The PDK used here is IHP SG13G2 with a modified .lib file: the timing, capacitance and power values were changed, while the .lef, .gds and wire RC files are unchanged. All results below are for the modified .lib, and differ from what the original PDK gives.

**config.mk**
```make
export PLATFORM = ihp-sg13g2
export DESIGN_NAME = path_scheduler_flat
export DESIGN_NICKNAME = d
export VERILOG_FILES = /design/src/rtl/path_scheduler_if.sv /design/src/rtl/path_scheduler.sv /design/src/flat_wrapper.sv
export SDC_FILE = /design/constraint.sdc
export NUM_CORES = 1
export LEC_CHECK = 0
export BUFFER_PORTS_ARGS = -buffer_cell sg13g2_buf_2
export CAP_MARGIN = 20
export CORE_MARGIN = 20
export CORE_UTILIZATION = 30
export CTS_CLUSTER_DIAMETER = 40
export CTS_CLUSTER_SIZE = 6
export DETAILED_ROUTE_END_ITERATION = 8
export GPL_ROUTABILITY_DRIVEN = 0
export LIB_FILES = /design/modified/sg13g2_stdcell_typ_1p20V_25C.lib
export PLACE_DENSITY = 0.44
export REMOVE_ABC_BUFFERS = 1
export SLEW_MARGIN = 0
export SYNTH_ARGS = -nofsm -noshare
export SYNTH_HDL_FRONTEND = slang
export SYNTH_SLANG_ARGS = --single-unit
```
**constraint.sdc**
```tcl
create_clock -name inClock -period 1 [get_ports inClock]
set_input_delay 0 -clock inClock [delete_from_list [all_inputs] [get_ports inClock]]
set_output_delay 0 -clock inClock [all_outputs]
set_load 0.03 [all_outputs]
```
**src/rtl/path_scheduler_if.sv**
```systemverilog
// path_scheduler_if: schedule programming, control and FIFO handshake bundle of the route sequencer
interface path_scheduler_if #(
    parameter int ENTRIES = 8
);
    localparam int AW = ENTRIES > 1 ? $clog2(ENTRIES) : 1;
    logic inStart;
    logic inStop;
    logic inLoop;
    logic inCfgWrite;
    logic [AW-1:0] inCfgAddr;
    logic [16:0] inCfgData;
    logic [AW-1:0] inCfgLast;
    logic inInEmpty;
    logic inOutAlmostFull;
    logic outInReadEnable;
    logic outOutWriteEnable;
    logic [2:0] outSEL1;
    logic [1:0] outSEL6;
    logic [1:0] outSEL9;
    logic outSEL11;
    logic outSEL12;
    logic [2:0] outSEL15;
    logic outSEL17;
    logic [AW-1:0] outEntry;
    logic outBusy;
    logic outDone;
    modport master (
        output inStart, inStop, inLoop, inCfgWrite, inCfgAddr, inCfgData, inCfgLast, inInEmpty, inOutAlmostFull,
        input outInReadEnable, outOutWriteEnable, outSEL1, outSEL6, outSEL9, outSEL11, outSEL12, outSEL15,
        input outSEL17, outEntry, outBusy, outDone
    );
    modport slave (
        input inStart, inStop, inLoop, inCfgWrite, inCfgAddr, inCfgData, inCfgLast, inInEmpty, inOutAlmostFull,
        output outInReadEnable, outOutWriteEnable, outSEL1, outSEL6, outSEL9, outSEL11, outSEL12, outSEL15,
        output outSEL17, outEntry, outBusy, outDone
    );
endinterface

```
**src/rtl/path_scheduler.sv**
```systemverilog
// path_scheduler: steps MUX/DEMUX selects through a programmed schedule, moving a fixed word burst per entry
module path_scheduler #(
    parameter int ENTRIES = 8,
    parameter int SETTLE_CYCLES = 2
) (
    input logic inClock,
    input logic inReset,
    path_scheduler_if.slave bus
);
    localparam int AW = ENTRIES > 1 ? $clog2(ENTRIES) : 1;
    localparam int SW = $clog2(SETTLE_CYCLES) + 1;
    typedef enum logic [2:0] {IDLE, LOAD, SETTLE, RUN, DRAIN} stateType;
    stateType state, nextState;
    logic [16:0] schedule [ENTRIES];
    logic [16:0] current;
    logic [AW-1:0] entry, lastEntry;
    logic [4:0] remaining;
    logic [SW-1:0] settleCount;
    logic stopPending, pop, settled;
    always_comb begin
        current = schedule[entry];
        settled = settleCount == SW'(SETTLE_CYCLES - 1);
        pop = state == RUN && !bus.inInEmpty && !bus.inOutAlmostFull && remaining != 5'd0 && !stopPending;
    end
    always_ff @(posedge inClock or negedge inReset)
        if (!inReset) state <= IDLE;
        else state <= nextState;
    // a pending stop only redirects at state boundaries, so selects never move under an in-flight word
    always_comb begin
        nextState = state;
        case (state)
            IDLE: nextState = bus.inStart && !bus.inStop ? LOAD : IDLE;
            LOAD: nextState = stopPending ? DRAIN : SETTLE;
            SETTLE: nextState = !settled ? SETTLE : stopPending ? DRAIN : RUN;
            RUN: nextState = stopPending || (pop && remaining == 5'd1) ? DRAIN : RUN;
            DRAIN: nextState = stopPending || (entry == lastEntry && !bus.inLoop) ? IDLE : LOAD;
            default: nextState = IDLE;
        endcase
    end
    always_comb begin
        bus.outBusy = state != IDLE;
        bus.outInReadEnable = pop;
        bus.outEntry = entry;
    end
    always_ff @(posedge inClock)
        if (state == IDLE && bus.inCfgWrite) schedule[bus.inCfgAddr] <= bus.inCfgData;
    always_ff @(posedge inClock or negedge inReset)
        if (!inReset) begin
            entry <= '0;
            lastEntry <= '0;
            remaining <= '0;
            settleCount <= '0;
            stopPending <= 1'b0;
            bus.outOutWriteEnable <= 1'b0;
            bus.outDone <= 1'b0;
            {bus.outSEL17, bus.outSEL15, bus.outSEL12, bus.outSEL11, bus.outSEL9, bus.outSEL6, bus.outSEL1} <= '0;
        end else begin
            bus.outOutWriteEnable <= pop;
            bus.outDone <= state == DRAIN && nextState == IDLE;
            stopPending <= state != IDLE && nextState != IDLE && (stopPending || bus.inStop);
            remaining <= state == LOAD ? (current[16:13] == 4'd0 ? 5'd16 : {1'b0, current[16:13]}) : remaining - 5'(pop);
            settleCount <= state == SETTLE ? settleCount + SW'(1) : '0;
            if (state == IDLE && nextState == LOAD) begin
                entry <= '0;
                lastEntry <= bus.inCfgLast;
            end
            if (state == DRAIN && nextState == LOAD) entry <= entry == lastEntry ? '0 : entry + 1'b1;
            if (state == LOAD)
                {bus.outSEL17, bus.outSEL15, bus.outSEL12, bus.outSEL11, bus.outSEL9, bus.outSEL6, bus.outSEL1} <= current[12:0];
        end
endmodule

```
**src/flat_wrapper.sv**
```systemverilog
// flat-port wrapper written by rule: the top's interface ports become plain ports
module path_scheduler_flat 
#(
    parameter int ENTRIES = 8,
    parameter int SETTLE_CYCLES = 2
)
  (inClock, inReset, bus_inStart, bus_inStop, bus_inLoop, bus_inCfgWrite, bus_inCfgAddr, bus_inCfgData, bus_inCfgLast, bus_inInEmpty, bus_inOutAlmostFull, bus_outInReadEnable, bus_outOutWriteEnable, bus_outSEL1, bus_outSEL6, bus_outSEL9, bus_outSEL11, bus_outSEL12, bus_outSEL15, bus_outSEL17, bus_outEntry, bus_outBusy, bus_outDone);
  path_scheduler_if #(.ENTRIES(ENTRIES)) bus_i ();
  input logic inClock;
  input logic inReset;
  input wire logic [$bits(bus_i.inStart)-1:0] bus_inStart;
  input wire logic [$bits(bus_i.inStop)-1:0] bus_inStop;
  input wire logic [$bits(bus_i.inLoop)-1:0] bus_inLoop;
  input wire logic [$bits(bus_i.inCfgWrite)-1:0] bus_inCfgWrite;
  input wire logic [$bits(bus_i.inCfgAddr)-1:0] bus_inCfgAddr;
  input wire logic [$bits(bus_i.inCfgData)-1:0] bus_inCfgData;
  input wire logic [$bits(bus_i.inCfgLast)-1:0] bus_inCfgLast;
  input wire logic [$bits(bus_i.inInEmpty)-1:0] bus_inInEmpty;
  input wire logic [$bits(bus_i.inOutAlmostFull)-1:0] bus_inOutAlmostFull;
  output wire logic [$bits(bus_i.outInReadEnable)-1:0] bus_outInReadEnable;
  output wire logic [$bits(bus_i.outOutWriteEnable)-1:0] bus_outOutWriteEnable;
  output wire logic [$bits(bus_i.outSEL1)-1:0] bus_outSEL1;
  output wire logic [$bits(bus_i.outSEL6)-1:0] bus_outSEL6;
  output wire logic [$bits(bus_i.outSEL9)-1:0] bus_outSEL9;
  output wire logic [$bits(bus_i.outSEL11)-1:0] bus_outSEL11;
  output wire logic [$bits(bus_i.outSEL12)-1:0] bus_outSEL12;
  output wire logic [$bits(bus_i.outSEL15)-1:0] bus_outSEL15;
  output wire logic [$bits(bus_i.outSEL17)-1:0] bus_outSEL17;
  output wire logic [$bits(bus_i.outEntry)-1:0] bus_outEntry;
  output wire logic [$bits(bus_i.outBusy)-1:0] bus_outBusy;
  output wire logic [$bits(bus_i.outDone)-1:0] bus_outDone;
  assign bus_i.inStart = bus_inStart;
  assign bus_i.inStop = bus_inStop;
  assign bus_i.inLoop = bus_inLoop;
  assign bus_i.inCfgWrite = bus_inCfgWrite;
  assign bus_i.inCfgAddr = bus_inCfgAddr;
  assign bus_i.inCfgData = bus_inCfgData;
  assign bus_i.inCfgLast = bus_inCfgLast;
  assign bus_i.inInEmpty = bus_inInEmpty;
  assign bus_i.inOutAlmostFull = bus_inOutAlmostFull;
  assign bus_outInReadEnable = bus_i.outInReadEnable;
  assign bus_outOutWriteEnable = bus_i.outOutWriteEnable;
  assign bus_outSEL1 = bus_i.outSEL1;
  assign bus_outSEL6 = bus_i.outSEL6;
  assign bus_outSEL9 = bus_i.outSEL9;
  assign bus_outSEL11 = bus_i.outSEL11;
  assign bus_outSEL12 = bus_i.outSEL12;
  assign bus_outSEL15 = bus_i.outSEL15;
  assign bus_outSEL17 = bus_i.outSEL17;
  assign bus_outEntry = bus_i.outEntry;
  assign bus_outBusy = bus_i.outBusy;
  assign bus_outDone = bus_i.outDone;
  path_scheduler #(.ENTRIES(ENTRIES), .SETTLE_CYCLES(SETTLE_CYCLES)) u_core (.inClock(inClock), .inReset(inReset), .bus(bus_i));
endmodule
```
**ihp-sg13g2_excerpts/config.mk**
```make
# Some lines of ihp-sg13g2/config.mk
# A value set with ?= is a default, which the design's own settings replace.
export DONT_USE_CELLS += \
sg13g2_lgcp_1 \
sg13g2_sighold \
sg13g2_slgcp_1 \
sg13g2_dfrbp_2
export CORE_MARGIN ?= 17.5
export PLACE_DENSITY ?= 0.65
export MIN_ROUTING_LAYER    ?= Metal2
export MAX_ROUTING_LAYER    ?= Metal5
```
**ihp-sg13g2_excerpts/tech.lef**
```lef
# Some lines of ihp-sg13g2/lef/sg13g2_tech.lef
LAYER Metal1
  TYPE ROUTING ;
  DIRECTION HORIZONTAL ;
  PITCH 0.42 ;
  WIDTH 0.16 ;
END Metal1
LAYER Metal2
  TYPE ROUTING ;
  DIRECTION VERTICAL ;
  PITCH 0.48 ;
  WIDTH 0.20 ;
END Metal2
LAYER Metal3
  TYPE ROUTING ;
  DIRECTION HORIZONTAL ;
  PITCH 0.42 ;
  WIDTH 0.20 ;
END Metal3
LAYER Metal4
  TYPE ROUTING ;
  DIRECTION VERTICAL ;
  PITCH 0.48 ;
  WIDTH 0.20 ;
END Metal4
LAYER Metal5
  TYPE ROUTING ;
  DIRECTION HORIZONTAL ;
  PITCH 0.42 ;
  WIDTH 0.20 ;
END Metal5
# Some lines of ihp-sg13g2/lef/sg13g2_stdcell.lef
SITE CoreSite
  CLASS CORE ;
  SIZE 0.48 BY 3.78 ;
END CoreSite
```
**ihp-sg13g2_excerpts/setRC.tcl**
```tcl
# Some lines of ihp-sg13g2/setRC.tcl
# kohm/um and pF/um, for estimates until the routed wires are extracted.
set_layer_rc -layer Metal2 -resistance 2.53519E-03 -capacitance 1.69121E-04
set_layer_rc -layer Metal3 -resistance 1.54329E-03 -capacitance 1.82832E-04
set_layer_rc -layer Metal4 -resistance 6.31424E-04 -capacitance 1.66454E-04
set_layer_rc -layer Metal5 -resistance 6.84051E-04 -capacitance 8.57431E-05
set_wire_rc -signal -resistance 2.07259E-03 -capacitance 1.73072E-04
set_wire_rc -clock -resistance 2.48603E-03 -capacitance 1.44812E-04
```
**ihp-sg13g2_excerpts/modified/cells.lib**
```liberty
/* modified .lib: these are not the original PDK's values */
/* An excerpt, not the whole library; the values are the modified ones that the flow read. Cells:
   for some kinds of gate, the type with the most total area after synthesis (run 1). It also covers
   part of the worst setup path after synthesis (run 1). Delay tables are given for some arcs of
   that path, cut to the rows and columns near its slews and loads. Where several tables fit an
   arc's edges, the slowest sets its delay; tables that set no delay on this path are left out.
   Further tables are examples, with their first few index points only. Other cells, attributes and
   tables are omitted. */
/* /design/modified/sg13g2_stdcell_typ_1p20V_25C.lib (modified) */
library (sg13g2_stdcell_typ_1p20V_25C) {
  delay_model : table_lookup;
  capacitive_load_unit (1,pf);
  leakage_power_unit : "1pW";
  time_unit : "1ns";
  voltage_unit : "1V";
  nom_voltage : 1.2;
  power_lut_template (POWER_7x7ds1) {
    variable_1 : input_transition_time;
    variable_2 : total_output_net_capacitance;
  }
  lu_table_template (TIMING_DELAY_7x7ds1) {
    variable_1 : input_net_transition;
    variable_2 : total_output_net_capacitance;
  }
  power_lut_template (passive_POWER_7x1ds1) {
    variable_1 : input_transition_time;
  }
  cell (sg13g2_a21oi_1) {
    area : 9.072;
    cell_leakage_power : 93.8711;
    pin (Y) {
      direction : "output";
      function : "!((A1*A2)+B1)";
      timing () {
        related_pin : "A2";
        timing_sense : negative_unate;
        timing_type : combinational;
        cell_rise (TIMING_DELAY_7x7ds1) {
          index_1 ("0.0186, 0.0966");
          index_2 ("0.001, 0.0234, 0.039");
          values ( \
            "0.0406597, 0.137974, 0.204831", \
            "0.0615121, 0.162531, 0.229492" \
          );
        }
        cell_fall (TIMING_DELAY_7x7ds1) {
          index_1 ("0.0186, 0.0966");
          index_2 ("0.001, 0.0234");
          values ( \
            "0.0323575, 0.1023", \
            "0.0536686, 0.129931" \
          );
        }
      }
      internal_power () {
        related_pin : "B1";
        rise_power (POWER_7x7ds1) {
          index_1 ("0.0186, 0.0966, 0.174");
          index_2 ("0.001, 0.0234");
          values ( \
            "0.00178587, 0.00214219", \
            "0.00173854, 0.00194401", \
            "0.00186117, 0.00188305" \
          );
        }
      }
    }
    pin (A1) {
      direction : "input";
      capacitance : 0.00280295;
    }
    pin (A2) {
      direction : "input";
      capacitance : 0.00283603;
    }
    pin (B1) {
      direction : "input";
      capacitance : 0.00267681;
    }
  }
  cell (sg13g2_and4_1) {
    area : 14.5152;
    cell_leakage_power : 66.84;
    pin (X) {
      direction : "output";
      function : "(A*B*C*D)";
      timing () {
        related_pin : "A";
        timing_sense : positive_unate;
        timing_type : combinational;
        cell_rise (TIMING_DELAY_7x7ds1) {
          index_1 ("0.0186, 0.0966, 0.174");
          index_2 ("0.001, 0.0234");
          values ( \
            "0.0625807, 0.108158", \
            "0.079123, 0.125077", \
            "0.0926338, 0.139092" \
          );
        }
      }
    }
    pin (A) {
      direction : "input";
      capacitance : 0.00260675;
    }
    pin (B) {
      direction : "input";
      capacitance : 0.00274537;
    }
    pin (C) {
      direction : "input";
      capacitance : 0.00274031;
    }
    pin (D) {
      direction : "input";
      capacitance : 0.00274907;
    }
  }
  cell (sg13g2_buf_16) {
    area : 45.36;
    cell_leakage_power : 1025.19;
    pin (X) {
      direction : "output";
      function : "A";
    }
    pin (A) {
      direction : "input";
      capacitance : 0.0177319;
    }
  }
  cell (sg13g2_buf_2) {
    area : 9.072;
    pin (X) {
      direction : "output";
      function : "A";
      timing () {
        related_pin : "A";
        timing_sense : positive_unate;
        timing_type : combinational;
        cell_rise (TIMING_DELAY_7x7ds1) {
          index_1 ("0.0186, 0.0966");
          index_2 ("0.0468, 0.078");
          values ( \
            "0.114844, 0.15467", \
            "0.149898, 0.18968" \
          );
        }
      }
    }
    pin (A) {
      direction : "input";
      capacitance : 0.00272403;
    }
  }
  cell (sg13g2_buf_8) {
    area : 23.5872;
    pin (X) {
      direction : "output";
      function : "A";
      timing () {
        related_pin : "A";
        timing_sense : positive_unate;
        timing_type : combinational;
        cell_rise (TIMING_DELAY_7x7ds1) {
          index_1 ("0.0186, 0.0966, 0.174");
          index_2 ("0.001, 0.1872");
          values ( \
            "0.0508421, 0.117127", \
            "0.0852474, 0.152602", \
            "0.107631, 0.176773" \
          );
        }
      }
    }
    pin (A) {
      direction : "input";
      capacitance : 0.00890841;
    }
  }
  cell (sg13g2_dfrbpq_1) {
    area : 48.9888;
    cell_leakage_power : 372.677;
    pin (Q) {
      direction : "output";
      function : "IQ";
      timing () {
        related_pin : "CLK";
        timing_sense : non_unate;
        timing_type : rising_edge;
        cell_rise (TIMING_DELAY_7x7ds1) {
          index_1 ("0.0186, 0.0966, 0.174");
          index_2 ("0.039, 0.0648");
          values ( \
            "0.161572, 0.205413", \
            "0.184912, 0.228534", \
            "0.200489, 0.244105" \
          );
        }
      }
    }
    pin (CLK) {
      direction : "input";
      capacitance : 0.00216035;
      internal_power () {
        rise_power (passive_POWER_7x1ds1) {
          index_1 ("0.0186, 0.0966, 0.174");
          values ( \
            "0.00883744, 0.0085284, 0.00854952" \
          );
        }
      }
    }
    pin (D) {
      direction : "input";
      capacitance : 0.0011073;
    }
    pin (RESET_B) {
      direction : "input";
      capacitance : 0.00396759;
    }
    ff (IQ,IQN) {
      clear : "RESET_B'";
      clocked_on : "CLK";
      next_state : "D";
    }
  }
  cell (sg13g2_inv_1) {
    area : 5.4432;
    cell_leakage_power : 48.5125;
    pin (Y) {
      direction : "output";
      function : "!(A)";
      timing () {
        related_pin : "A";
        timing_sense : negative_unate;
        timing_type : combinational;
        cell_rise (TIMING_DELAY_7x7ds1) {
          index_1 ("0.0186, 0.0966");
          index_2 ("0.001, 0.0234");
          values ( \
            "0.0199478, 0.08235", \
            "0.0386384, 0.123558" \
          );
        }
      }
    }
    pin (A) {
      direction : "input";
      capacitance : 0.00249468;
    }
  }
  cell (sg13g2_mux2_1) {
    area : 18.144;
    cell_leakage_power : 133.023;
    pin (X) {
      direction : "output";
      function : "(!S*A0)+(S*A1)";
      internal_power () {
        related_pin : "S";
        rise_power (POWER_7x7ds1) {
          index_1 ("0.0186, 0.0966, 0.174");
          index_2 ("0.001, 0.0234, 0.039");
          values ( \
            "0.00671681, 0.00699845, 0.0070188", \
            "0.00664922, 0.00691658, 0.0069598", \
            "0.00662613, 0.0068411, 0.00688668" \
          );
        }
      }
    }
    pin (A0) {
      direction : "input";
      capacitance : 0.00222444;
    }
    pin (A1) {
      direction : "input";
      capacitance : 0.00230769;
    }
    pin (S) {
      direction : "input";
      capacitance : 0.00404025;
    }
  }
  cell (sg13g2_mux4_1) {
    area : 38.1024;
    pin (X) {
      direction : "output";
      function : "(A0*(!S0*!S1))+(A1*(S0*!S1))+(A2*(!S0*S1))+(A3*(S0*S1))";
      timing () {
        related_pin : "S0";
        timing_sense : negative_unate;
        timing_type : combinational;
        when : "(A2 * !A3 * S1)";
        cell_fall (TIMING_DELAY_7x7ds1) {
          index_1 ("0.0966, 0.174");
          index_2 ("0.001, 0.0234, 0.039");
          values ( \
            "0.19692, 0.264794, 0.298675", \
            "0.218135, 0.285936, 0.319449" \
          );
        }
      }
    }
    pin (A0) {
      direction : "input";
      capacitance : 0.00222592;
    }
    pin (A1) {
      direction : "input";
      capacitance : 0.00220779;
    }
    pin (A2) {
      direction : "input";
      capacitance : 0.00222484;
    }
    pin (A3) {
      direction : "input";
      capacitance : 0.00227425;
    }
    pin (S0) {
      direction : "input";
      capacitance : 0.00659902;
    }
    pin (S1) {
      direction : "input";
      capacitance : 0.00401444;
    }
  }
  cell (sg13g2_nand3_1) {
    area : 9.072;
    cell_leakage_power : 61.0294;
    pin (Y) {
      direction : "output";
      function : "!(A*B*C)";
      timing () {
        related_pin : "A";
        timing_sense : negative_unate;
        timing_type : combinational;
        cell_rise (TIMING_DELAY_7x7ds1) {
          index_1 ("0.0186, 0.0966");
          index_2 ("0.001, 0.0234, 0.039");
          values ( \
            "0.0169083, 0.0589956, 0.0875332", \
            "0.0325342, 0.0873629, 0.116818" \
          );
        }
      }
    }
    pin (A) {
      direction : "input";
      capacitance : 0.00276458;
    }
    pin (B) {
      direction : "input";
      capacitance : 0.00288911;
    }
    pin (C) {
      direction : "input";
      capacitance : 0.00286;
    }
  }
  cell (sg13g2_nor2_1) {
    area : 7.2576;
    cell_leakage_power : 64.6803;
    pin (Y) {
      direction : "output";
      function : "!(A+B)";
      timing () {
        related_pin : "A";
        timing_sense : negative_unate;
        timing_type : combinational;
        cell_rise (TIMING_DELAY_7x7ds1) {
          index_1 ("0.0186, 0.0966");
          index_2 ("0.001, 0.0234");
          values ( \
            "0.0381726, 0.157354", \
            "0.0597056, 0.185676" \
          );
        }
      }
    }
    pin (A) {
      direction : "input";
      capacitance : 0.00261498;
    }
    pin (B) {
      direction : "input";
      capacitance : 0.00251039;
    }
  }
  cell (sg13g2_o21ai_1) {
    area : 9.072;
    cell_leakage_power : 81.0496;
    pin (Y) {
      direction : "output";
      function : "!((A1+A2)*B1)";
      timing () {
        related_pin : "A1";
        timing_sense : negative_unate;
        timing_type : combinational;
        cell_rise (TIMING_DELAY_7x7ds1) {
          index_1 ("0.0186, 0.0966, 0.174");
          index_2 ("0.001, 0.0234, 0.039");
          values ( \
            "0.0461206, 0.154303, 0.228379", \
            "0.0657903, 0.176662, 0.250934", \
            "0.07858, 0.195798, 0.270341" \
          );
        }
      }
    }
    pin (A1) {
      direction : "input";
      capacitance : 0.00333783;
    }
    pin (A2) {
      direction : "input";
      capacitance : 0.00330719;
    }
    pin (B1) {
      direction : "input";
      capacitance : 0.00317753;
    }
  }
  cell (sg13g2_or2_1) {
    area : 9.072;
    cell_leakage_power : 95.3628;
    pin (X) {
      direction : "output";
      function : "(A+B)";
      timing () {
        related_pin : "A";
        timing_sense : positive_unate;
        timing_type : combinational;
        cell_rise (TIMING_DELAY_7x7ds1) {
          index_1 ("0.0186, 0.0966, 0.174");
          index_2 ("0.001, 0.0234");
          values ( \
            "0.043966, 0.095426", \
            "0.0729537, 0.124822", \
            "0.0916477, 0.144194" \
          );
        }
      }
    }
    pin (A) {
      direction : "input";
      capacitance : 0.00237;
    }
    pin (B) {
      direction : "input";
      capacitance : 0.00220524;
    }
  }
  cell (sg13g2_tiehi) {
    area : 7.2576;
    cell_leakage_power : 34.259;
    pin (L_HI) {
      direction : "output";
      function : "1";
    }
  }
  cell (sg13g2_xnor2_1) {
    area : 14.5152;
    cell_leakage_power : 151.918;
    pin (Y) {
      direction : "output";
      function : "!(A^B)";
      timing () {
        related_pin : "A";
        timing_sense : non_unate;
        timing_type : combinational;
        cell_rise (TIMING_DELAY_7x7ds1) {
          index_1 ("0.0186, 0.0966");
          index_2 ("0.001, 0.0234");
          values ( \
            "0.0348135, 0.119306", \
            "0.0524402, 0.139893" \
          );
        }
      }
    }
    pin (A) {
      direction : "input";
      capacitance : 0.00635262;
    }
    pin (B) {
      direction : "input";
      capacitance : 0.00574979;
    }
  }
}
```
(results with the modified .lib)
# Yosys cells after proc, flatten, opt, wreduce, memory -nomap -nowiden
# Memory sizes are Yosys's and may differ from the RTL's.
# Cells that the tools add are included.
classes:
  add_sub_neg: 3
  n_eq_ne: 8
  mux: 15
  n_reduce_logical: 28
ops:
  columns: ["operator", "n"]
  rows:
  - ["2-to-1 mux 3 bit", 7]
  - ["one-hot mux 3 bit (5 select lines)", 1]
  - ["logical AND 1 bit", 13]
  - ["2-to-1 mux 5 bit", 2]
  - ["== test 3 x 1 -> 1 bit, second input constant", 2]
  - ["== test 3 x 2 -> 1 bit, second input constant", 2]
  - ["zero test 3 bit", 2]
  - ["nonzero test 3 bit", 2]
  - ["== test 5 x 1 -> 1 bit, second input constant", 1]
  - ["zero test 1 bit", 5]
  - ["nonzero test 5 bit", 1]
  - ["subtractor 5 x 1 -> 5 bit", 1]
  - ["zero test 4 bit", 1]
  - ["2-to-1 mux 1 bit", 4]
  - ["adder 3 x 1 -> 3 bit, second input constant", 1]
  - ["== test 3 bit", 1]
  - ["== test 3 bit, second input constant", 1]
  - ["logical OR 1 bit", 3]
  - ["adder 2 x 1 -> 2 bit, second input constant", 1]
  - ["== test 2 x 1 -> 1 bit, second input constant", 1]
  - ["2-to-1 mux 2 bit", 1]
  - ["nonzero test 2 bit", 1]
totals:
  regBits: 32
  mem_bits_rw: 136
  in_bits: 31
  word_cells: 70
  memories: 1
mem_list:
  columns: ["name", "depth", "word_bits", "read_ports", "rd_clocked_by_memory_dff", "wr", "line_no", "rtl"]
  rows:
  - ["u_core.schedule", 8, 17, 1, 0, 1, "path_scheduler.sv:14", "logic [16:0] schedule [ENTRIES];"]

# Depth between registers and ports, before layout
# Gate-level depths: netlist (run 1).
depth:
  ltp_word: 13
  ltp_mapped: 8
  depth_no_buf: 6

# Worst setup path after synthesis (run 1)
# Ideal clock, no wire load.
synth_path:
  kind: "register to register"
  startpoint: "register u_core.entry[2], in the netlist u_core.bus.outEntry[2]"
  endpoint: "register u_core.bus.outSEL15[2] (netlist name)"
  setup_time_ns: 0.075
  t_arrival_ns: 0.816
  t_required_ns: 0.925
  path_slack_ns: 0.109
  stages_incl_launch_ff: 7
  synth_period_minus_slack_ns: 0.891
  path_cell_list: "dfrbpq_1 > buf_8 > buf_8 > buf_2 > mux4_1 > a21oi_1 > a21oi_1"
synth_between:
  elab_chain_cells: 1
synth_lines:
  columns: ["item", "line_no", "rtl"]
  rows:
  - ["start, declared", "path_scheduler.sv:16", "logic [AW-1:0] entry, lastEntry;"]
  - ["start signal, assigned", "path_scheduler.sv:67", "if (state == DRAIN && nextState == LOAD) entry <= entry == lastEntry ? '0 : entry + 1'b1;"]
  - ["memory read (8 x 17 bit)", null, null]
# No other way between the ends.
# A chain may end at the register's enable or synchronous reset.

# Final worst setup path (run 1)
layout_path:
  startpoint: "input bus_inOutAlmostFull"
  endpoint: "register u_core.remaining[3]"
layout_between:
  elab_chain_cells: 6
layout_lines:
  columns: ["item", "line_no", "rtl"]
  rows:
  - ["start, declared", "flat_wrapper.sv:19", "input wire logic [$bits(bus_i.inOutAlmostFull)-1:0] bus_inOutAlmostFull;"]
  - ["zero test 1 bit", "path_scheduler.sv:23", "pop = state == RUN && !bus.inInEmpty && !bus.inOutAlmostFull && remaining != 5'd0 && !stopPending;"]
  - ["logical AND 1 bit (3 in series)", "path_scheduler.sv:23", null]
  - ["subtractor 5 x 1 -> 5 bit", "path_scheduler.sv:61", "remaining <= state == LOAD ? (current[16:13] == 4'd0 ? 5'd16 : {1'b0, current[16:13]}) : remaining - 5'(pop);"]
  - ["2-to-1 mux 5 bit", "path_scheduler.sv:61", null]
  - ["end signal, assigned", "path_scheduler.sv:61", null]
  - ["end, declared", "path_scheduler.sv:17", "logic [4:0] remaining;"]
# No other way between the ends.

# The excerpt's cells in the synthesized netlist (run 1)
synth_cells_by_type:
  columns: ["cell", "n", "total_area_um2"]
  rows:
  - ["dfrbpq_1", 168, 8230.1]
  - ["mux2_1", 140, 2540.2]
  - ["mux4_1", 34, 1295.5]
  - ["a21oi_1", 33, 299.4]
  - ["buf_16", 5, 226.8]
  - ["buf_2", 24, 217.7]
  - ["nor2_1", 25, 181.4]
  - ["buf_8", 7, 165.1]
  - ["xnor2_1", 6, 87.1]
  - ["inv_1", 12, 65.3]
  - ["nand3_1", 7, 63.5]
  - ["o21ai_1", 4, 36.3]
  - ["and4_1", 2, 29.0]
  - ["or2_1", 2, 18.1]
  - ["tiehi", 1, 7.3]
  - ["types not in the excerpt (20)", 76, 809.1]
  - ["all cells", 546, 14272.0]

# Worst setup path after synthesis (run 1), arc by arc
# Ideal clock, no wire load.
synth_launch:
  kind: "register to register"
  launch_clock_arrival_ns: 0.0000
synth_arcs:
  columns: ["cell", "pins", "edges", "input_slew_ns", "fanout", "output_load_pF", "arc_delay_ns", "out_arrival_ns"]
  rows:
  - ["dfrbpq_1", "CLK->Q", "rise->rise", 0.0000, 2, 0.0391, 0.1561, 0.1561]
  - ["buf_8", "A->X", "rise->rise", 0.1012, 10, 0.0733, 0.1127, 0.2688]
  - ["buf_8", "A->X", "rise->rise", 0.0474, 10, 0.0736, 0.0895, 0.3584]
  - ["buf_2", "A->X", "rise->rise", 0.0459, 10, 0.0680, 0.1541, 0.5125]
  - ["mux4_1", "S0->X", "rise->fall", 0.1337, 1, 0.0028, 0.2125, 0.7250]
  - ["a21oi_1", "A2->Y", "fall->rise", 0.0326, 1, 0.0029, 0.0526, 0.7777]
  - ["a21oi_1", "A2->Y", "rise->fall", 0.0393, 1, 0.0011, 0.0384, 0.8160]
synth_capture:
  t_arrival_ns: 0.8160
  t_required_ns: 0.9253
  path_slack_ns: 0.1093

(results with the modified .lib)
==> flow_metrics.env, run 1 <==
export IMPL_track_usage_pct=5.50
export IMPL_rows=56
export IMPL_r2r_end="u_core.bus.outEntry[2]"
export IMPL_synthDistinctLibCells=35
export IMPL_h_tree_depth=5
export IMPL_cts_made_buffers=49
export IMPL_max_slew_margin_rel_pct=87.9
export IMPL_rsz0062_at_grt="false"
export IMPL_post_dp_hpwl_mm=19.5
export IMPL_regToRegStartpoint="u_core.remaining[3]"
export IMPL_hp_class="input pin to flip-flop"
export IMPL_start_kind="input pin"
export IMPL_final_area_um2=17800
export IMPL_ff2ff_setup_slack_ns=0.09
export IMPL_ff2ff_path_depth=6
export IMPL_seq_area_um2=8230
export IMPL_arrival_ns=1.22
export IMPL_synthCells=546
export IMPL_cp_max_fo=3
export IMPL_grt_max_degree=17
export IMPL_ys_flop_type="dfrbpq_1"
export IMPL_worst_hold_startpoint="bus_inCfgWrite"
export IMPL_syn_to_final_growth_pct=24.5
export IMPL_tap_cells=0
export IMPL_synth_common_cells="dfrbpq_1 (168), mux2_1 (140), mux4_1 (34)"
export IMPL_wl_per_cell_um=32.3
export IMPL_multiInputGateArea_um2=5230
export IMPL_dieArea_um2=66600
export IMPL_end_kind="flip-flop"
export IMPL_clkSlewWorstSetupHoldPaths_ns=0.02
export IMPL_powerDensity_nw_per_um2=1350
export IMPL_pin_count=51
export IMPL_core_area_um2=46100
export IMPL_drc=0
export IMPL_cts_buffer_depth=3
export IMPL_synth_area_leaders="dfrbpq_1 (58%), mux2_1 (18%), mux4_1 (9.1%), a21oi_1 (2.1%), buf_16 (1.6%)"
export IMPL_status="complete, but fails checks"
export IMPL_yosys_register_bits=168
export IMPL_cap_violations=0
export IMPL_finalCriticalPeriod_ns=0.953
export IMPL_antenna_found_initial=0
export IMPL_cts_root_buf="buf_8"
export IMPL_fin_hold_ws_ns=0.0280
export IMPL_hold_viol=0
export IMPL_grt_pass1_vias=5435
export IMPL_fin_total_pwr_uw=24000
export IMPL_worst_slew_pin_slew_ns=0.304
export IMPL_routed_wirelength_mm=26.8
export IMPL_violations="fanout limit"
export IMPL_synth_area_leader_cell="dfrbpq_1"
export IMPL_die_h_um=258
export IMPL_max_freq_mhz=1050
export IMPL_whs_path_depth=5
export IMPL_drive_gt1_share_pct=17.6
export IMPL_grt_pass1_wl_mm=40.7
export IMPL_cts_tree="done"
export IMPL_n_antenna_cell=0
export IMPL_fillerInstances=2784
export IMPL_maxSlewViolCount=0
export IMPL_dr_pass1_iters=4
export IMPL_p_leak_uw=1.14
export IMPL_max_vdd_ir_drop_mv=15.2
export IMPL_cts_sinks=168
export IMPL_drv_fanout=1
export IMPL_place_area_um2=15600
export IMPL_yosysSeqAreaShare_pct=57.7
export IMPL_viasPerCell=5.78
export IMPL_port_buffers=50
export IMPL_timing_final_crit_share_pct=95.3
export IMPL_grt_overflow_total=0
export IMPL_synth_top_cell_area_share_pct=57.7
export IMPL_initial_core_util_pct=30.9
export IMPL_die_w_um=258
export IMPL_report_final_setup_viol=0
export IMPL_yosysWarnings=1
export IMPL_layout_nets=856
export IMPL_ant_nets=0
export IMPL_dr_first_iter_drc_count=178
export IMPL_critical_path_class="input pin to flip-flop"
export IMPL_worstPathRequired_ns=1.26
export IMPL_clkLatencyLatePin_ns=0.34
export IMPL_vias=4801
export IMPL_hold_end="u_core.schedule[2][9]"
export IMPL_yosysMostFrequentCell="dfrbpq_1"
export IMPL_synth_area_um2=14300
export IMPL_finClkSkew_ns=0.00422
export IMPL_avgSynthCellArea_um2=26.1
## power by group
group | total, uW | switching (uW) | internal, uW
registers | 11700 | 1030 | 10600
clock network | 6720 | 2140 | 4580
logic | 5600 | 2410 | 3200
total | 24000 | 5580 | 18400
## cells by family (layout without fill, tap and decap cells)
group | count (synthesis) | count (layout) | synth area share [%]
xor gates and xnor gates | 7 | 7 | 0.712
AOI/OAI and AO/OA | 46 | 46 | 3.15
buffers and inverters | 66 | 216 | 5.85
DFF | 168 | 168 | 57.7
muxes | 176 | 176 | 27.2
other | 1 | 136 | 0.0509
and+or+nand+nor | 82 | 82 | 5.42
## timing repair
| item | 4_1_cts | 5_1_grt |
|---|---|---|
| setup buffers | 0 | 3 |
| endpoints found under the hold margin | 158 | 0 |
| endpoints found under the setup margin | 8 | 27 |
| hold buffers | 29 | 0 |
| gates cloned | 0 | 0 |
| pin swaps | 0 | 4 |
| resized for setup | 3 | 11 |
## worst max-delay path: stages
cell and delay, ns:
buf_2 0.05, dlygate4sd3_1 0.33, or2_1 0.08, dlygate4sd3_1 0.34, nor4_2 0.10, nand2b_1 0.08, nor3_1 0.11, xnor2_1 0.07
a21oi_1 0.04
## routing by layer
layer   GRT usage, %  wire (um)  part of all wire, %  vias up
Metal1             -          -                    -     2557
Metal2          12.9      13800                   52     2227
Metal3          9.46      12900                   48       17
Metal4             0         87                 0.32        0
Metal5             0          0                    0        -
## metrics by stage
stage / worst slack, ns / TNS, ns / std cells / util, %
5_1_grt: 0.000134 / 0 / 831 / 38.5
2_1_floorplan: -0.374 / -5.57 / 628 / -
3_3_place_gp: -0.0310 / -0.158 / 742 / 33.9
3_5_place_dp: -0.0443 / -0.235 / 742 / 33.9
4_1_cts: -0.0175 / -0.0175 / 828 / 38.3
6_report: 0.0473 / 0 / 831 / 38.5
## cell usage in the layout, fill, tap and decap left out, types with 24 or more instances in the layout
| master | netlist | layout |
|---|---|---|
| dfrbpq_1 | 168 | 168 |
| mux2_1 | 140 | 140 |
| tiehi | 1 | 136 |
| buf_2 | 24 | 67 |
| buf_8 | 7 | 47 |
| buf_1 | 13 | 41 |
| mux4_1 | 34 | 34 |
| a21oi_1 | 33 | 32 |
| dlygate4sd3_1 | 0 | 29 |
| nor2_1 | 25 | 24 |
## state kept, by name (all words and copies together) (netlist names)
| signal | count |
|---|---|
| u_core.schedule | 136 |
| u_core.remaining | 5 |
| u_core.bus.outEntry | 3 |
| u_core.bus.outSEL15 | 3 |
| u_core.bus.outSEL1 | 3 |
| u_core.lastEntry | 3 |
| u_core.state | 3 |
| u_core.bus.outSEL6 | 2 |
| u_core.bus.outSEL9 | 2 |
| u_core.settleCount | 2 |
| u_core.bus.outDone | 1 |
| u_core.bus.outOutWriteEnable | 1 |
| u_core.bus.outSEL11 | 1 |
| u_core.bus.outSEL12 | 1 |
| u_core.bus.outSEL17 | 1 |
| u_core.stopPending | 1 |
## how the worst max path moves through the flow
stage | end | startpoint | slack (ns) | cells after the start
finish | u_core.remaining[3] | bus_inOutAlmostFull | 0.05 | 9
global route | bus_outInReadEnable | u_core.state[2] | 0.0001 | 6
CTS | bus_outInReadEnable | u_core.state[2] | -0.02 | 6
detailed placement | u_core.bus.outSEL6[1] | u_core.state[0] | -0.04 | 8
global placement | u_core.remaining[4] | u_core.state[0] | -0.03 | 8
floorplan | u_core.remaining[4] | u_core.state[0] | -0.37 | 6
## area by class of cell
class	instances	share of cell area (%)
clock buffer	57	8.79
inverter	13	0.408
multi-input combinational	311	29.4
sequential	168	46.3
tie	136	5.55
timing repair buffer	146	9.53
Note: power is estimated with default switching activity, not from simulation.
==> run 2, diff against run 1 <==
Settings changed: ABC_AREA set to 1.
(results with the modified .lib)
==> flow_metrics.env, run 2 <==
export IMPL_avgSynthCellArea_um2=16.7
export IMPL_ant_nets=0
export IMPL_report_final_setup_viol=0
export IMPL_powerDensity_nw_per_um2=1330
export IMPL_clkLatencyLatePin_ns=0.34
export IMPL_timing_final_crit_share_pct=94.0
export IMPL_synth_area_leader_cell="dfrbpq_1"
export IMPL_whs_path_depth=1
export IMPL_synth_area_um2=14900
export IMPL_rsz0062_at_grt="false"
export IMPL_finClkSkew_ns=0.00387
export IMPL_layout_nets=1231
export IMPL_tap_cells=0
export IMPL_ys_flop_type="dfrbpq_1"
export IMPL_largest_reg_flops=136
export IMPL_max_freq_mhz=1060
export IMPL_drc=0
export IMPL_grt_overflow_total=0
export IMPL_max_slew_margin_rel_pct=89.9
export IMPL_grt_max_degree=17
export IMPL_drv_fanout=1
export IMPL_cts_buffer_depth=3
export IMPL_ff2ff_path_depth=5
export IMPL_cts_sinks=168
export IMPL_fillerInstances=3158
export IMPL_final_cells=1206
export IMPL_n_antenna_cell=0
export IMPL_cts_made_buffers=49
export IMPL_yosysMostFrequentCell="o21ai_1"
export IMPL_synthDistinctLibCells=32
export IMPL_cap_violations=0
export IMPL_syn_to_final_growth_pct=23.6
export IMPL_final_common_cell="o21ai_1"
export IMPL_h_tree_depth=5
export IMPL_arrival_ns=1.20
export IMPL_tns_ns=0
export IMPL_grt_pass1_vias=7015
export IMPL_fin_util_pct=37.8
export IMPL_core_area_um2=48700
export IMPL_initial_core_util_pct=30.6
export IMPL_max_vdd_ir_drop_mv=23.9
export IMPL_r2r_end="u_core.lastEntry[2]"
export IMPL_yosysSeqAreaShare_pct=55.3
export IMPL_clkSlewWorstSetupHoldPaths_ns=0.02
export IMPL_status="complete, but fails checks"
export IMPL_pin_count=51
export IMPL_p_leak_uw=1.21
export IMPL_synth_common_cells="o21ai_1 (181), nand2_1 (175), dfrbpq_1 (168)"
export IMPL_rows=58
export IMPL_drive_gt1_share_pct=13.8
export IMPL_final_area_um2=18400
export IMPL_vias=6568
export IMPL_hp_class="flip-flop to flip-flop"
export IMPL_critical_path_class="input pin to flip-flop"
export IMPL_hold_viol=0
export IMPL_antenna_found_initial=0
export IMPL_synth_top_cell_area_share_pct=55.3
export IMPL_viasPerCell=5.45
export IMPL_maxSlewViolCount=0
export IMPL_finalCriticalPeriod_ns=0.940
export IMPL_grt_pass1_wl_mm=47.2
export IMPL_yosysWarnings=1
export IMPL_start_kind="input pin"
export IMPL_fin_hold_ws_ns=0.162
export IMPL_routed_wirelength_mm=31.0
export IMPL_worstPathRequired_ns=1.26
export IMPL_cts_root_buf="buf_8"
export IMPL_cp_max_fo=8
export IMPL_dp_cells=1112
export IMPL_dr_first_iter_drc_count=152
export IMPL_place_area_um2=16200
export IMPL_final_cell_mix="o21ai_1 (181), nand2_1 (174), dfrbpq_1 (168), tiehi (136), nand2b_1 (87)"
export IMPL_cts_tree="done"
export IMPL_end_kind="flip-flop"
export IMPL_post_dp_hpwl_mm=22.7
export IMPL_wl_per_cell_um=25.7
export IMPL_hold_end="u_core.settleCount[0]"
export IMPL_synth_area_leaders="dfrbpq_1 (55%), o21ai_1 (11%), nand2_1 (8.5%), nand2b_1 (5.3%), nand3_1 (3.2%)"
export IMPL_dieArea_um2=69100
export IMPL_worst_slew_pin_slew_ns=0.253
export IMPL_regMostFlops="u_core.schedule"
export IMPL_die_w_um=263
export IMPL_ff2ff_setup_slack_ns=0.07
export IMPL_synthCells=893
export IMPL_violations="fanout limit"
export IMPL_top_regs="u_core.schedule: 136 flops, u_core.remaining: 5 flops"
export IMPL_regToRegStartpoint="u_core.state[2]"
export IMPL_track_usage_pct=6.03
export IMPL_yosys_register_bits=168
export IMPL_worst_hold_startpoint="u_core.settleCount[0]"
export IMPL_die_h_um=263
export IMPL_port_buffers=50
export IMPL_dr_pass1_iters=4
==> run 2: worst max path at each step <==
| stage | cells past startpoint | endpoint | startpoint | slack [ns] |
|---|---|---|---|---|
| after global routing | 8 | u_core.schedule[0][1] | u_core.state[2] | 0.009 |
| after global placement | 8 | u_core.schedule[4][12] | u_core.state[2] | 0.07 |
| after floorplan | 7 | u_core.remaining[4] | u_core.bus.outEntry[2] | -0.25 |
| after detailed placement | 7 | u_core.schedule[4][1] | u_core.state[2] | 0.05 |
| after CTS | 7 | u_core.schedule[4][13] | u_core.state[2] | 0.03 |
| final | 9 | u_core.schedule[5][7] | bus_inCfgAddr[2] | 0.06 |
==> run 2: layout make-up <==
class	instances	area (um2)	area share, %
Timing Repair Buffer	181	1970	10.7
Multi-Input combinational cell	609	5340	29.0
Sequential cell	168	8230	44.7
Clock buffer	57	1560	8.49
Inverter	55	325	1.76
Tie cell	136	987	5.36
==> run 2: critical path, stage by stage <==
cell and delay [ns]:
dlygate4sd3_1 0.32, buf_2 0.09, inv_1 0.04, nor2_1 0.08
dlygate4sd3_1 0.36, nand2_1 0.05, buf_4 0.10, buf_2 0.11
o21ai_1 0.06
==> run 2: power by group <==
| group | total, uW | internal [uW] | switching (uW) |
|---|---|---|---|
| clock | 6720 | 4580 | 2130 |
| sequential | 11700 | 10700 | 1000 |
| combinational | 6030 | 2740 | 3290 |
| total | 24400 | 18000 | 6430 |
==> run 2: what timing repair did <==
item	in CTS	in global routing
gates resized for setup	0	9
hold buffers	35	0
endpoints found under the hold margin	160	0
setup buffers	0	2
endpoints found under the setup margin	0	35
==> run 2: cells by family after synthesis <==
kind of cell	after synthesis	synth area share (%)
AOI/OAI and AO/OA	216	13.3
xor gates and xnor gates	4	0.390
buffers and inverters	115	8.86
DFF	168	55.3
muxes	8	0.975
other	1	0.0487
and+or+nand+nor	381	21.2
==> run 2: per-layer routing <==
layer	wire, um	vias to the layer above	global-route usage, %
Metal4	147	0	0
Metal5	0	-	0
Metal3	14900	35	10.7
Metal1	-	3559	-
Metal2	15900	2974	13.7
==> run 2: through the flow <==
step	power [uW]	setup slack (ns)
3_5_place_dp	17700	0.0481
6_report	24400	0.0595
2_1_floorplan	15400	-0.252
5_1_grt	25900	0.00943
4_1_cts	24700	0.0320
3_3_place_gp	17700	0.0744
==> run 3, diff against run 2 <==
--- a/config.mk
+++ b/config.mk
@@ -8,2 +8,3 @@
 export ABC_AREA = 1
+export ABC_CLOCK_PERIOD_IN_PS = 1000
 export BUFFER_PORTS_ARGS = -buffer_cell sg13g2_buf_2
@@ -19,2 +20,3 @@
 export REMOVE_ABC_BUFFERS = 1
+export SKIP_CTS_REPAIR_TIMING = 1
 export SLEW_MARGIN = 0
==> constraint.sdc (replaced) <==
create_clock -name inClock -period 1 [get_ports inClock]
set_input_delay 0.05 -clock inClock [delete_from_list [all_inputs] [get_ports inClock]]
set_output_delay 0.05 -clock inClock [all_outputs]
set_load 0.03 [all_outputs]
(results with the modified .lib)
==> flow_metrics.env, run 3 (synthesis results as in run 2) <==
export IMPL_hold_viol=0
export IMPL_hp_class="input pin to flip-flop"
export IMPL_cts_sinks=168
export IMPL_clkSlewWorstSetupHoldPaths_ns=0.02
export IMPL_cts_buffer_depth=3
export IMPL_regMostFlops="u_core.schedule"
export IMPL_ff2ff_path_depth=8
export IMPL_report_final_setup_viol=0
export IMPL_grt_pass1_wl_mm=46.7
export IMPL_arrival_ns=0.87
export IMPL_largest_reg_flops=136
export IMPL_grt_pass1_vias=6873
export IMPL_grt_max_degree=17
export IMPL_clkLatencyLatePin_ns=0.34
export IMPL_powerDensity_nw_per_um2=1330
export IMPL_viasPerCell=5.45
export IMPL_syn_to_final_growth_pct=22.6
export IMPL_antenna_found_initial=0
export IMPL_drv_fanout=1
export IMPL_final_cell_mix="o21ai_1 (181), nand2_1 (173), dfrbpq_1 (168), tiehi (136), nand2b_1 (87)"
export IMPL_fin_hold_ws_ns=0.00651
export IMPL_n_antenna_cell=0
export IMPL_dieArea_um2=69100
export IMPL_grt_overflow_total=0
export IMPL_max_slew_margin_rel_pct=90.1
export IMPL_end_kind="output port"
export IMPL_port_buffers=50
export IMPL_die_h_um=263
export IMPL_critical_path_class="flip-flop to output port"
export IMPL_timing_final_crit_share_pct=92.4
export IMPL_max_vdd_ir_drop_mv=23.9
export IMPL_multiInputGateArea_um2=5340
export IMPL_ant_nets=0
export IMPL_drc=0
export IMPL_cts_made_buffers=49
export IMPL_cap_violations=0
export IMPL_status="complete, but fails checks"
export IMPL_tap_cells=0
export IMPL_vias=6534
export IMPL_pin_count=51
export IMPL_max_freq_mhz=1080
export IMPL_drive_gt1_share_pct=14.0
export IMPL_intPower_uw=17900
export IMPL_worstPathRequired_ns=0.95
export IMPL_dr_first_iter_drc_count=161
export IMPL_p_sw_share_pct=26.4
export IMPL_rows=58
export IMPL_violations="fanout limit"
export IMPL_post_dp_hpwl_mm=22.7
export IMPL_final_common_cell="o21ai_1"
export IMPL_h_tree_depth=5
export IMPL_core_area_um2=48700
export IMPL_worst_slew_pin_slew_ns=0.248
export IMPL_combPwrFrac_pct=24.4
export IMPL_dr_pass1_iters=4
export IMPL_track_usage_pct=5.98
export IMPL_layout_nets=1223
export IMPL_routed_wirelength_mm=30.9
export IMPL_top_regs="u_core.schedule: 136 flops, u_core.remaining: 5 flops"
export IMPL_finalCriticalPeriod_ns=0.924
export IMPL_fillerInstances=3166
export IMPL_whs_path_depth=5
export IMPL_die_w_um=263
export IMPL_dp_cells=1112
export IMPL_power_share_clock_pct=27.6
export IMPL_p_leak_uw=1.21
export IMPL_rsz0062_at_grt="false"
export IMPL_initial_core_util_pct=30.6
export IMPL_cp_max_fo=4
export IMPL_cts_root_buf="buf_8"
export IMPL_seq_area_um2=8230
export IMPL_seqPwrFrac_pct=48.0
export IMPL_maxSlewViolCount=0
export IMPL_start_kind="flip-flop"
export IMPL_wl_per_cell_um=25.8
export IMPL_final_cells=1198
export IMPL_finClkSkew_ns=0.00455
export IMPL_cts_tree="done"
export IMPL_p_sw_uw=6420
==> run 3: cell count changes in the layout (fill, tap and decap cells not counted) <==
cell / delta
buf_1: +1
nand2_2: +1
nand2_1: -1
buf_4: -3
buf_2: +3
dlygate4sd3_1: -9
==> run 3: path summary, 6_finish.rpt <==
check,to,startpoint,slack (ns)
setup / recovery,bus_outInReadEnable,u_core.state[2],0.08
max in group asynchronous,u_core.bus.outSEL15[1],inReset,0.47
hold reg to reg,u_core.settleCount[0],u_core.settleCount[0],0.16
setup reg to reg,u_core.schedule[6][6],u_core.state[2],0.10
hold / removal,u_core.schedule[4][3],bus_inCfgWrite,0.007
min in group asynchronous,u_core.bus.outEntry[2],inReset,0.24
==> run 3: area by class of cell <==
| class | instances | share of cell area (%) |
|---|---|---|
| inverter | 55 | 1.78 |
| clock buffer | 57 | 8.56 |
| sequential | 168 | 45.1 |
| multi-input combinational | 609 | 29.2 |
| tie | 136 | 5.41 |
| timing repair buffer | 173 | 9.93 |
==> run 3: routing by layer <==
metal	GRT usage, %	routed length (um)
Metal4	0	150
Metal3	10.6	14800
Metal2	13.5	16000
Metal5	0	0
==> run 3: critical path: stages, from the launching register on <==
cell and delay (ns):
dfrbpq_1 0.12, inv_2 0.03, nand3_1 0.10, nor3_1 0.11
inv_1 0.05, nand2_1 0.03, buf_2 0.10
==> run 3: per-stage QoR <==
| step | TNS [ns] | util, % | setup WS [ns] | power (uW) | cell area, um2 |
|---|---|---|---|---|---|
| CTS | 0 | 36.5 | 0.0135 | 24500 | 17800 |
| finish | 0 | 37.5 | 0.0761 | 24400 | 18300 |
| global route | 0 | 37.5 | 0.00806 | 25800 | 18300 |
| floorplan | -3.14 | - | -0.252 | 15400 | 14900 |
| global placement | 0 | 33.3 | 0.0744 | 17700 | 16200 |
| detailed placement | 0 | 33.3 | 0.0481 | 17700 | 16200 |
==> run 3: power groups by stage <==
stage	Clock (uW)	Combinational (uW)	Sequential, uW
5_1_grt	7140	6750	12000
6_report	6720	5950	11700
3_5_place_dp	0	5920	11800
2_1_floorplan	0	3650	11800
3_3_place_gp	0	5900	11800
4_1_cts	6820	5960	11700
